$ cat config.mk
export PLATFORM = asap7
export DESIGN_NAME = quad_decoder
export DESIGN_NICKNAME = d
export VERILOG_FILES = /design/src/rtl/qdec_pkg.sv /design/src/rtl/quad_decoder_sync2.sv /design/src/rtl/quad_decoder.sv
export SDC_FILE = /design/constraint.sdc
export NUM_CORES = 1
export LEC_CHECK = 0
export BUFFER_PORTS_ARGS = -buffer_cell BUFx4_ASAP7_75t_R
export CAP_MARGIN = 25
export CELL_PAD_IN_SITES_DETAIL_PLACEMENT = 1
export CELL_PAD_IN_SITES_GLOBAL_PLACEMENT = 2
export CORE_ASPECT_RATIO = 1.4
export CORE_MARGIN = 1.2
export CORE_UTILIZATION = 42
export CORNER = WC
export CTS_CLUSTER_SIZE = 10
export DETAILED_ROUTE_END_ITERATION = 8
export HOLD_SLACK_MARGIN = 5.0
export PLACE_DENSITY_LB_ADDON = 0.1
export SYNTH_ARGS = -nofsm -noshare
export SYNTH_HDL_FRONTEND = slang
export SYNTH_SLANG_ARGS = --single-unit
export TNS_END_PERCENT = 50
$ cat constraint.sdc
# times in ps, capacitances in fF
create_clock -name c -period 1226 [get_ports c]
set_input_delay 61.3 -clock c [delete_from_list [all_inputs] [get_ports c]]
set_output_delay 61.3 -clock c [all_outputs]
set_load 5 [all_outputs]
$ cat src/rtl/qdec_pkg.sv
// Shared types and phase constants for the quadrature decoder.
package qdec_pkg;

  typedef enum logic {
    INIT  = 1'b0,
    TRACK = 1'b1
  } state_e;

  typedef logic [1:0] phase_t;

  // Forward (count-up) Gray sequence: 00 -> 01 -> 11 -> 10 -> 00
  localparam phase_t PH_00 = 2'b00;
  localparam phase_t PH_01 = 2'b01;
  localparam phase_t PH_11 = 2'b11;
  localparam phase_t PH_10 = 2'b10;

  function automatic phase_t fwd_next(input phase_t p);
    phase_t n;
    case (p)
      PH_00:   n = PH_01;
      PH_01:   n = PH_11;
      PH_11:   n = PH_10;
      default: n = PH_00;
    endcase
    return n;
  endfunction

endpackage

$ cat src/rtl/quad_decoder_sync2.sv
// Single-bit two-flop synchronizer with asynchronous active-high reset.
module sync2 (
  input  logic clk_i,
  input  logic rst_i,
  input  logic d_i,
  output logic q_o
);

  logic meta_q;
  logic sync_q;

  always_ff @(posedge clk_i or posedge rst_i) begin
    if (rst_i) begin
      meta_q <= 1'b0;
      sync_q <= 1'b0;
    end else begin
      meta_q <= d_i;
      sync_q <= meta_q;
    end
  end

  assign q_o = sync_q;

endmodule

$ cat src/rtl/quad_decoder.sv
// Quadrature encoder decoder: synchronizes A/B, tracks phase, counts position.
// Define GLITCH_FILTER_EN to require 3 identical synchronized samples before a phase is accepted.
module quad_decoder
  import qdec_pkg::*;
#(
  parameter int unsigned W = 4
) (
  input  logic         c,
  input  logic         r,
  input  logic         a,
  input  logic         b,
  input  logic         clr,
  output logic [W-1:0] o,
  output logic         dir,
  output logic         step,
  output logic         err
);

  localparam int unsigned FILL_W = 3;

  logic   a_s;
  logic   b_s;
  phase_t s_raw;
  phase_t s;

  sync2 u_sync_a (
    .clk_i (c),
    .rst_i (r),
    .d_i   (a),
    .q_o   (a_s)
  );

  sync2 u_sync_b (
    .clk_i (c),
    .rst_i (r),
    .d_i   (b),
    .q_o   (b_s)
  );

  assign s_raw = {a_s, b_s};

`ifdef GLITCH_FILTER_EN
  // Two extra history stages; INIT must wait for them to fill as well.
  localparam int unsigned FILL = 4;

  phase_t h1_q;
  phase_t h2_q;
  phase_t hold_q;
  logic   stable_c;

  assign stable_c = (s_raw == h1_q) && (h1_q == h2_q);
  assign s        = stable_c ? s_raw : hold_q;

  always_ff @(posedge c or posedge r) begin
    if (r) begin
      h1_q   <= PH_00;
      h2_q   <= PH_00;
      hold_q <= PH_00;
    end else begin
      h1_q   <= s_raw;
      h2_q   <= h1_q;
      hold_q <= s;
    end
  end
`else
  localparam int unsigned FILL = 2;

  assign s = s_raw;
`endif

  state_e            state_q;
  phase_t            prev_q;
  logic [FILL_W-1:0] fill_q;
  logic [W-1:0]      o_q;
  logic              dir_q;
  logic              step_q;
  logic              err_q;

  logic same_c;
  logic fwd_c;
  logic rev_c;

  assign same_c = (s == prev_q);
  assign fwd_c  = (s == fwd_next(prev_q));
  assign rev_c  = (prev_q == fwd_next(s));

  // Phase tracker; clr overrides only the count, dir/step still follow the step.
  always_ff @(posedge c or posedge r) begin
    if (r) begin
      state_q <= INIT;
      prev_q  <= PH_00;
      fill_q  <= '0;
      o_q     <= '0;
      dir_q   <= 1'b0;
      step_q  <= 1'b0;
      err_q   <= 1'b0;
    end else begin
      step_q <= 1'b0;
      err_q  <= 1'b0;
      case (state_q)
        INIT: begin
          if (fill_q == FILL_W'(FILL)) begin
            prev_q  <= s;
            state_q <= TRACK;
          end else begin
            fill_q <= fill_q + FILL_W'(1);
          end
        end
        TRACK: begin
          prev_q <= s;
          if (fwd_c) begin
            o_q    <= o_q + W'(1);
            dir_q  <= 1'b1;
            step_q <= 1'b1;
          end else if (rev_c) begin
            o_q    <= o_q - W'(1);
            dir_q  <= 1'b0;
            step_q <= 1'b1;
          end else if (!same_c) begin
            err_q <= 1'b1;
          end
        end
        default: state_q <= INIT;
      endcase
      if (clr) begin
        o_q <= '0;
      end
    end
  end

  assign o    = o_q;
  assign dir  = dir_q;
  assign step = step_q;
  assign err  = err_q;

endmodule
Word level (Yosys, flattened, before mapping):

Index checks and enable logic that the tools add are counted.

* register bits after elaboration: 17
* bits in latches: 0
* memory bits (writable): 0
* ROM bits: 0
* bits of input ports: 5
* output and inout port bits: 7
* memories kept: 0

* add/sub/neg operators: 3
* $mul: 0
* divide/modulo/power cells: 0
* order comparisons: 0
* equal/unequal tests: 9
* shift-type cells: 0
* muxes and demuxes: 19
* bitwise operators: 2
* reduce and logical (&&, ||, !) cells: 8

Operator list (count)
* $mux W4: 4
* $pmux W2 S3: 2
* $mux W1: 11
* $eq A2 B2 Y1: 3
* $reduce_and A2 Y1: 3
* $add A4 B1 Y4 const B: 1
* $eq A2 B1 Y1 const B: 2
* $eq A2 B2 Y1 const B: 2
* $logic_not A2 Y1: 2
* $pmux W2 S2: 1
* $reduce_bool A2 Y1: 2
* $sub A4 B1 Y4 const B: 1
* $add A3 B1 Y3 const B: 1
* $eq A3 B2 Y1 const B: 1
* $reduce_bool A3 Y1: 1
* $mux W2: 1
* $ne A2 B2 Y1 const B: 1
* $not A1 Y1: 2

Logic depth before layout (Yosys ltp):

Gate-level depths: netlist (run 1).

* depth in word-level cells: 7
* mapped depth: 7
* mapped depth without buffers: 6

By module:

A second synthesis (run 1) with hierarchy kept.

* cell total of the unflattened synthesis: 76
* area total of the unflattened synthesis: 12.160 sq um

By module, submodules not included
* quad_decoder: times used 1, cells an instance 64, area each 10.119 sq um
* sync2: times used 2, cells an instance 6, area each 1.021 sq um

Worst setup path before layout (run 1):

OpenSTA, ideal clock, no wires.

* kind: register -> register
* start: register u_sync_a.sync_q, in the netlist u_sync_a.q_o
* end: register o_q[1], in the netlist o[1]
* library setup time: 32.5 ps
* arrival: 428.1 ps
* setup slack: 765.4 ps
* stages on the path, launching flop included: 8
* clock period less this slack: 460.6 ps
* cell sequence: DFFASRHQNx1 -> XOR2x1 -> OR2x2 -> BUFx6f -> FAx1 -> NAND2x2 -> OA211x2 -> BUFx6f

* word-level cells in the longest chain between the ends: 5
* elaborated cells on any way between the ends: 11
* those cells by class: eq/ne: 4; mux: 4; reduce/logical: 3

RTL lines
* from (decl): line quad_decoder_sync2.sv:10 `logic sync_q;`
* from (signal assigned): line quad_decoder_sync2.sv:18 `sync_q <= meta_q;`
* $eq A2 B2 Y1, or another cell as far along: line qdec_pkg.sv:19 `case (p)`
* $pmux W2 S3: line qdec_pkg.sv:19
* $eq A2 B2 Y1: line quad_decoder.sv:85 `assign rev_c = (prev_q == fwd_next(s));`
* $reduce_bool A3 Y1 (no source line)
* $reduce_and A2 Y1 (no source line)
* to (signal assigned): line quad_decoder.sv:112 `o_q <= o_q + W'(1);`
* to (signal assigned): line quad_decoder.sv:116 `o_q <= o_q - W'(1);`
* to (decl): line quad_decoder.sv:74 `logic [W-1:0] o_q;`

Several ways; a longest one is shown, not always the timed one. The select of a mux whose other input is x is not followed.
A chain may end at the register's enable or synchronous reset.

Worst setup path in the final report (run 1):

Ends and elaborated chain as after synthesis.

==> results of run 1 <==
[cells in the final DEF (no fill, tap or decap)]
| master | n |
|---|---|
| DFFASRHQNx1 | 17 |
| TIEHIx1 | 17 |
| INVx1 | 14 |
| BUFx4 | 11 |
| BUFx2 | 6 |
| AND3x1 | 5 |
| XNOR2x1 | 5 |
| AOI21x1 | 4 |
| OR3x1 | 2 |
| NAND2x1 | 2 |
| XOR2x1 | 2 |
| OA21x2 | 2 |
| OAI21x1 | 2 |
| OR2x2 | 2 |
| AND2x2 | 2 |
| XNOR2x2 | 2 |
| INVx2 | 1 |
| AND2x4 | 1 |
| AO21x1 | 1 |
| OR5x1 | 1 |
| AOI211x1 | 1 |
| AND4x1 | 1 |
| NAND2x2 | 1 |
| OA211x2 | 1 |
| FAx1 | 1 |
[registers in the layout (all words and copies together), names as in the netlist]
name / cells
o: 4
fill_q: 3
prev_q: 2
dir: 1
err: 1
state_q: 1
step: 1
u_sync_a.meta_q: 1
u_sync_a.q_o: 1
u_sync_b.meta_q: 1
u_sync_b.q_o: 1
[critical path: cells and delay by family (launching register included)]
family,cells,cell delay [ps]
AOI/OAI and AO/OA,1,44
xor gates and xnor gates,1,62
adders and majority gates,1,97
DFF,1,126
and+or+nand+nor,2,85
[routing by layer]
metal / vias to the layer above / global-route usage / part of all wire
M7: - / 0 / 0
M6: 0 / 0 / 0
M5: 0 / 0.0116 / 0.016
M4: 8 / 0.0154 / 0.055
M3: 22 / 0.0984 / 0.59
M2: 363 / 0.0772 / 0.34
M1: 257 / - / -
[metrics by stage]
step                power [µW]  utilization  area, µm²
floorplan                 25.0            -       13.1
global placement          26.6        0.533       15.0
detailed placement        26.8        0.533       15.0
CTS                       33.2        0.548       15.4
global route              34.3        0.548       15.4
finish                    32.8        0.548       15.4
[worst paths after layout]
kind                       slack, ps  cells past startpoint         endpoint             from
max reg2reg                      791                      5             o[1]     u_sync_a.q_o
max in group asynchronous       1122                      2              dir                r
min reg2reg                       69                      1     u_sync_b.q_o  u_sync_b.meta_q
max                              791                      5             o[1]     u_sync_a.q_o
min                               26                      2  u_sync_a.meta_q                a
min in group asynchronous         55                      2        prev_q[1]                r
[cells by family after synthesis]
logic type                 after synthesis
AOI/OAI and AO/OA                       11
and+or+nand+nor                         17
other                                    1
buffers and inverters                   18
xor gates and xnor gates                 9
adders and majority gates                1
DFF                                     17
[area by class of cell]
| cell class | instances | area [µm²] | area share |
|---|---|---|---|
| clock buffers | 4 | 0.292 | 0.0189 |
| well taps | 46 | 1.34 | 0.0869 |
| flip-flops and latches | 17 | 6.44 | 0.417 |
| tie cells | 17 | 0.744 | 0.0482 |
| repair buffers | 13 | 1.27 | 0.0822 |
| inverters | 15 | 0.671 | 0.0434 |
| multi-input cells | 38 | 4.68 | 0.303 |
[power by group through the flow]
stage          Sequential [µW]  Clock [µW]  Combinational (µW)
4_1_cts                   13.3        6.61                13.2
5_1_grt                   13.5        6.99                13.9
2_1_floorplan             13.4           0                11.6
3_3_place_gp              13.6           0                13.0
6_report                  13.3        6.46                13.1
3_5_place_dp              13.7           0                13.1
[what timing repair did]
action                     in CTS  in global routing
hold buffers                    2                  0
hold endpoints to repair        2                  0
setup endpoints to repair       0                  0
setup buffers                   0                  0
==> metrics, run 1 <==
top cells by count, synth=17 x DFFASRHQNx1, 14 x INVx1, 5 x AND3x1, 5 x XNOR2x1, 4 x AOI21x1; Port Buffers=11; switching portion of total power=0.374; Fmax=2.30 GHz; Gate Count Post-Synth=74; DPL Wire Length=150 µm; Antenna diodes=0; Placer Congestion=0.462; full die area=61.7 µm²; critical path capture point type=register; PwrDens=2130 mW/mm²; largest net degree at the start of global routing=18; DRC viols=0; DIE HEIGHT=8.83 µm; TritonCTS clock tree=built; WL M2=61 µm; Chip Width=6.99 µm; share of layout cells above drive strength 1=0.279; Post-synth ARST share=1.00; Worst EP arrival=480 ps; count of final setup violators=0; share of the synthesized area in the top cell type=0.520; CP startpoint kind=register; Final WS setup=791 ps; Slew @ Worst Pin=219 ps; maximum fanout along the worst path=5; HP Class=input pin to register; compound-gate portion of the synthesized area=0.104; final setup TNS=0 ps; Simple-Gate Fraction of Synth Area=0.133; Clock Skews=7.25 ps; Largest stage delay, worst path=126 ps; most frequent cell after synthesis=DFFASRHQNx1; Cell Rows=23; Post-Syn Area per Cell=0.167 µm²; Primary FF master, synth=DFFASRHQNx1; Fin. Hold Viols=0; XOR/XNOR Fraction of Synth Area=0.125; placed cells=144; area share of fa/ha/maj cells after synthesis=0.0165; maximum clock insertion buffer count=2; vias in the first global route=732; Switch Pwr=12.3 µW; clock power share=0.197; Pint=20.4 µW; min Tclk post-route=435 ps; Total GRT Usage=0.0421; via/cell ratio=4.33; largest family of logic cells by synthesized area=simple AND/OR/NAND/NOR gates; vias=650; Slew Limit Headroom=0.314; synth warn=1; ANT nets after route=0; Routed WL=182 µm; DR WL M3=107 µm; Logic pwr share=0.398; CTS Buf Count=3; register area share after synthesis=0.520; Slowest-stage cell, CP=DFFASRHQNx1; htree depth=1; RSZ-0062 raised after global routing=false; grt total ovfl=0; average wire per standard cell=1.21 µm; area grow syn2layout=24.6%; Yosys top cell by area=DFFASRHQNx1; Leak Pwr=0.133 µW; IO Count=12; CTS sink cnt=17; filler instances=192; Core ar.=28.2 µm²; Synth Register Bits=17; critical path, cell by cell=XOR2x1, OR2x2, FAx1, NAND2x2, OA211x2; initial core utilization=0.440; crit path kind=register to register; Reg power frac=0.405; Netlist Area Pre-Place=12.4 µm²; max-slew violation count=0; Starting DRT DRC Count=5; Cell Count, Final, Fillers Out=150; DR WL M4=10 µm; first-pass GRT wire length=336 µm; CTS root buf=BUFx2; top cells by area, synth=DFFASRHQNx1 52%, XNOR2x1 7.1%, INVx1 4.9%; nets@finish=111; Max Cap Violations=0; post-synth cell types=25; dpl ws=791 ps; Tcrit/Tclk final=0.355; peak supply drop=1060 µV; First-pass DRT Iterations=2; Worst-Skew Late Latency=65 ps; clk slew on worst S/H paths=47 ps; required time of the critical path=1271 ps; Hold Slack=26.0 ps; Post-CTS Resized=0; status=completed
No activity file was read; power rests on OpenSTA's default activity.
==> inputs of run 2 (changes only) <==
Settings changed: ABC_AREA set to 1, CORE_UTILIZATION 42 to 35.
Clock period 1226 ps to 390 ps, I/O delays scaled along.
==> run 2 against run 1 <==
Compared with the run above: core utilization fell by 3.9 points; final cell count rose by 16%; count of clock-buffer cells in the layout unchanged; critical path depth is 2 higher; register-to-register slack worse by 780 ps; hold slack worse by 15 ps; design area up 12%; clock power rose to 3.1 times the previous value; fmax increased by 14%; combinational power grew to 3.2 times the previous value; critical path type unchanged; largest power group is now combinational logic; highest routed layer unchanged.
==> metrics, run 2 <==
max-slew violation count=0; Worst Reg2Reg Path Length in Cells=7; Yosys top cell by area=DFFASRHQNx1; full die area=71.0 µm²; r2r startpoint=u_sync_a.q_o; DPL Wire Length=161 µm; initial core utilization=0.372; CP startpoint kind=register; switching portion of total power=0.369; commonest non-fill, non-tap cell in the layout=BUFx2; most frequent cells in the layout=20 x BUFx2, 17 x DFFASRHQNx1, 17 x TIEHIx1, 16 x INVx1, 11 x BUFx4; DRC viols=0; Max Cap Violations=0; peak supply drop=2650 µV; Total GRT Usage=0.0392; Pint=64.2 µW; vias=763; TritonCTS clock tree=built; htree depth=1; R2R setup slack=7 ps; status=completed; Slew @ Worst Pin=225 ps; Slew Limit Headroom=0.296; Reg power frac=0.387; CTS sink cnt=17; maximum clock insertion buffer count=2; cell area after layout=17.2 µm²; Placed Area=16.2 µm²; Routed WL=204 µm; filler instances=236; ANT nets after route=0; vias in the first global route=818; RSZ-0062 raised after global routing=true; average wire per standard cell=1.17 µm; Worst-Skew Late Latency=66 ps; Logic pwr share=0.416; total power=102 µW; top cells by count, synth=17 x DFFASRHQNx1, 16 x INVx1, 5 x XOR2x2, 4 x AO21x1; Gate Count Post-Synth=78; critical path capture point type=register; Fmax=2.61 GHz; nets@finish=131; PwrDens=5910 mW/mm²; top cells by area, synth=DFFASRHQNx1 51%, XOR2x2 6.4%, INVx1 5.6%; Final WS setup=6.98 ps; Netlist Area Pre-Place=12.6 µm²; Primary FF master, synth=DFFASRHQNx1; Worst setup endpoint=o[3]; number of flip-flops in the largest register=4; share of layout cells above drive strength 1=0.403; largest net degree at the start of global routing=18; First-pass DRT Iterations=2; most frequent cell after synthesis=DFFASRHQNx1; DIE HEIGHT=9.50 µm; clk slew on worst S/H paths=44 ps; Critical path origin=u_sync_a.q_o; share of the synthesized area in the top cell type=0.512; grt total ovfl=0; IO Count=12; CTS root buf=BUFx2; required time of the critical path=429 ps; Fin. Hold Viols=0; R2R Path End=o[3]; Leak Pwr=0.153 µW; Worst EP arrival=422 ps; CTS Buf Count=3; HP Class=input pin to register; Starting DRT DRC Count=30; first-pass GRT wire length=348 µm; count of final setup violators=0; Antenna diodes=0; Chip Width=7.47 µm; Port Buffers=11; maximum fanout along the worst path=4; Switch Pwr=37.6 µW; Post-Syn Area per Cell=0.162 µm²; crit path kind=register to register; post-synth cell types=25; min Tclk post-route=383 ps; Synth Register Bits=17; Core ar.=33.9 µm²; clock power share=0.197; synth warn=1; dpl ws=1.85 ps; register area share after synthesis=0.512; via/cell ratio=4.39; Tcrit/Tclk final=0.982; Cell Rows=25; Clock Skews=5.81 ps; area grow syn2layout=36.9%; Post-synth ARST share=1.00; Placer Congestion=0.451
==> run 2: changes by cell type after synthesis, sizes merged, moves of 3 or more <==
cell,delta
AND3,-3
AO21,+3
NAND2,+3
NOR2,+4
OAI22,+3
XNOR2,-3
XOR2,+3
==> run 2: worst min-delay path by stage <==
stage | start | endpoint | slack [ps] | depth (start not counted)
2_1_floorplan | a | u_sync_a.meta_q | 0.6 | 0
3_3_place_gp | b | u_sync_b.meta_q | 38 | 1
3_5_place_dp | a | u_sync_a.meta_q | 38 | 1
4_1_cts | a | u_sync_a.meta_q | 7 | 3
5_1_grt | b | u_sync_b.meta_q | 7 | 3
6_report | a | u_sync_a.meta_q | 11 | 3
==> run 2: through the flow <==
step | hold slack (ps) | cells | setup TNS, ps | utilization
floorplan | 0.643 | 94 | -19.8 | -
global placement | 38.0 | 160 | 0 | 0.478
detailed placement | 38.1 | 160 | 0 | 0.478
CTS | 7.33 | 169 | 0 | 0.498
global route | 7.07 | 174 | -11.7 | 0.509
finish | 11.4 | 174 | 0 | 0.509
==> run 2: cell type report <==
class / count / area [µm²] / share of cell area
flip-flops and latches: 17 / 6.44 / 0.374
multi-input cells: 40 / 5.07 / 0.294
repair buffers: 29 / 2.46 / 0.143
well taps: 50 / 1.46 / 0.0845
inverters: 17 / 0.773 / 0.0448
tie cells: 17 / 0.744 / 0.0431
clock buffers: 4 / 0.292 / 0.0169
==> run 2: cell families (layout without fill, tap and decap cells) <==
logic type / Yosys count / count (layout) / share of synthesized area
other: 1 / 17 / 0.00347
adders and majority gates: 1 / 1 / 0.0162
xor gates and xnor gates: 9 / 9 / 0.116
DFF: 17 / 17 / 0.512
and+or+nand+nor: 16 / 16 / 0.141
AOI/OAI and AO/OA: 14 / 14 / 0.130
buffers and inverters: 20 / 50 / 0.0822
==> run 2: worst max-delay path, cell delays in order (launching register included) <==
cell and delay [ps]:
DFFASRHQNx1 112, BUFx3 43, XOR2x2 54, NAND2x1 18, AOI21x1 41, NAND2x1 31, AND2x2 41, NOR2x2 15
==> run 2: power groups by stage <==
stage	logic, µW	registers [µW]	clock network [µW]
final	42.4	39.5	20.1
after global routing	44.6	39.8	22.2
after CTS	41.7	39.6	21.2
after detailed placement	40.9	40.5	0
after global placement	40.7	40.4	0
after floorplan	29.5	41.3	0
==> run 2: per-layer routing <==
metal / vias to the layer above / GRT usage / routed length [µm]
M5: 0 / 0.0191 / 6
M7: - / 0 / 0
M4: 8 / 0.0159 / 12
M2: 427 / 0.0690 / 67
M6: 0 / 0 / 0
M3: 21 / 0.0862 / 117
M1: 307 / - / -
==> run 2: timing repair <==
| item | in CTS | in global routing |
|---|---|---|
| resized for setup | 1 | 1 |
| setup buffers | 0 | 5 |
| pin swaps | 1 | 6 |
| endpoints found under the setup margin | 1 | 4 |
| hold buffers | 5 | 0 |
| endpoints found under the hold margin | 6 | 0 |
==> inputs of run 3 (changes only) <==
Settings changed: BUFFER_PORTS_ARGS -buffer_cell BUFx4_ASAP7_75t_R to unset, CORE_UTILIZATION 35 to 38, DONT_BUFFER_PORTS set to 1, HOLD_SLACK_MARGIN 5.0 to unset, RECOVER_POWER set to 50.
==> run 3 against run 2 <==
Compared with the run above: die area down 5.7%; sequential cell count unchanged; clock power barely moved; critical path depth rose by 1; design area decreased by 4.8%; setup slack worse by 1.6 ps; combinational power fell by 12%; register-to-register slack worse by 2 ps; power shrank 4.9%; critical endpoint is now o[0]; largest power group is now sequential cells; highest routed layer unchanged.
==> metrics, run 3 (synthesized netlist as in run 2, its figures left out) <==
Switch Pwr=37.1 µW; max-slew violation count=0; vias in the first global route=830; ANT nets after route=0; Hold Slack=3.10 ps; Total GRT Usage=0.0431; Slew Limit Headroom=0.311; commonest non-fill, non-tap cell in the layout=BUFx2; CTS root buf=BUFx2; First-pass DRT Iterations=2; grt total ovfl=0; WL M2=63 µm; Leak Pwr=0.134 µW; DR WL M3=127 µm; Max Cap Violations=0; critical path, cell by cell=BUFx2, XOR2x2, NAND2x1, AOI21x1, NAND2x2, INVx3, NAND2x2, OAI21x1; crit path kind=register to register; required time of the critical path=424 ps; Port Buffers=0; filler instances=219; Worst-Skew Late Latency=65 ps; CTS sink cnt=17; clock power share=0.208; Critical path origin=prev_q[0]; dpl ws=2.31 ps; largest net degree at the start of global routing=18; vias=736; area grow syn2layout=30.3%; min Tclk post-route=385 ps; Core ar.=31.1 µm²; Chip Width=7.27 µm; DPL Wire Length=165 µm; placed cells=149; first-pass GRT wire length=357 µm; RSZ-0062 raised after global routing=true; IO Count=12; DRC viols=0; maximum fanout along the worst path=5; Tcrit/Tclk final=0.986; top sig layer=M5; nets@finish=125; htree depth=1; initial core utilization=0.404; peak supply drop=2150 µV; clk slew on worst S/H paths=46 ps; Final WS setup=5.38 ps; via/cell ratio=4.43; Worst EP arrival=419 ps; r2r startpoint=prev_q[0]; HP Class=input pin to async pin; Cell Rows=24; CTS Buf Count=3; Slowest-stage cell, CP=DFFASRHQNx1; CP startpoint kind=register; Fmax=2.60 GHz; most frequent cells in the layout=26 x BUFx2, 17 x DFFASRHQNx1, 17 x TIEHIx1, 16 x INVx1, 5 x XOR2x2; Pint=59.7 µW; Placer Congestion=0.468; status=completed; Largest stage delay, worst path=110 ps; Antenna diodes=0; Final Core Density=0.527; full die area=66.9 µm²; average wire per standard cell=1.26 µm; switching portion of total power=0.383; Crit path top cell by count=NAND2x2; DR WL M4=9 µm; PwrDens=5900 mW/mm²; Worst Reg2Reg Path Length in Cells=8; cell area after layout=16.4 µm²; DIE HEIGHT=9.21 µm; TritonCTS clock tree=built; Slew @ Worst Pin=220 ps; Clock Skews=6.09 ps; Starting DRT DRC Count=10; Fin. Hold Viols=0; Cell Count, Final, Fillers Out=166; Reg power frac=0.406; R2R Path End=o[0]; count of final setup violators=0; number of flip-flops in the largest register=4; R2R setup slack=5 ps; Logic pwr share=0.386; Placed Area=15.2 µm²; share of layout cells above drive strength 1=0.373; maximum clock insertion buffer count=2; Routed WL=209 µm; critical path capture point type=register
-- run 3: worst max path at each step --
stage | end | slack [ps] | cells past startpoint
finish | o[0] | 5 | 8
global route | o[2] | -8 | 6
CTS | o[0] | -1 | 8
detailed placement | o[2] | 2 | 6
global placement | o[2] | 4 | 6
floorplan | o[2] | -20 | 6
-- run 3: per-stage QoR --
stage,setup TNS (ps),power [µW]
3_5_place_dp,0,76.3
2_1_floorplan,-19.8,70.7
5_1_grt,-15.1,101
6_report,0,96.9
4_1_cts,-1.26,98.3
3_3_place_gp,0,76.1
-- run 3: timing repair --
action / in CTS / in global routing
hold buffers: 12 / 0
setup endpoints to repair: 2 / 3
endpoints found under the hold margin: 23 / 0
setup buffers: 1 / 0
resized for setup: 0 / 1
pin swaps: 1 / 2
-- run 3: power groups by stage --
stage          combinational [µW]  clock, µW  sequential, µW
3_5_place_dp                 35.9          0            40.4
3_3_place_gp                 35.7          0            40.3
2_1_floorplan                29.5          0            41.3
5_1_grt                      39.3       22.1            39.8
4_1_cts                      37.8       21.1            39.4
6_report                     37.4       20.2            39.3
-- run 3: routing by layer --
metal / vias up / global-route usage
M3: 21 / 0.103
M5: 0 / 0.0177
M2: 411 / 0.0708
M1: 294 / -
M7: - / 0
M4: 10 / 0.0128
M6: 0 / 0
-- run 3: critical path, delay by kind of cell (launching register included) --
family | cells | cell delay [ps]
flip-flops | 1 | 110
buffers and inverters | 2 | 68
AND/OR/NAND/NOR | 3 | 64
XOR/XNOR | 1 | 57
AO/OA/AOI/OAI | 2 | 53
-- run 3: area by class of cell --
| class | count | area (µm²) | share of cell area |
|---|---|---|---|
| Clock buffer | 4 | 0.292 | 0.0178 |
| Timing Repair Buffer | 23 | 1.69 | 0.103 |
| Sequential cell | 17 | 6.44 | 0.393 |
| Inverter | 17 | 0.773 | 0.0471 |
| Multi-Input combinational cell | 40 | 5.07 | 0.309 |
| Tap cell | 48 | 1.40 | 0.0853 |
| Tie cell | 17 | 0.744 | 0.0453 |
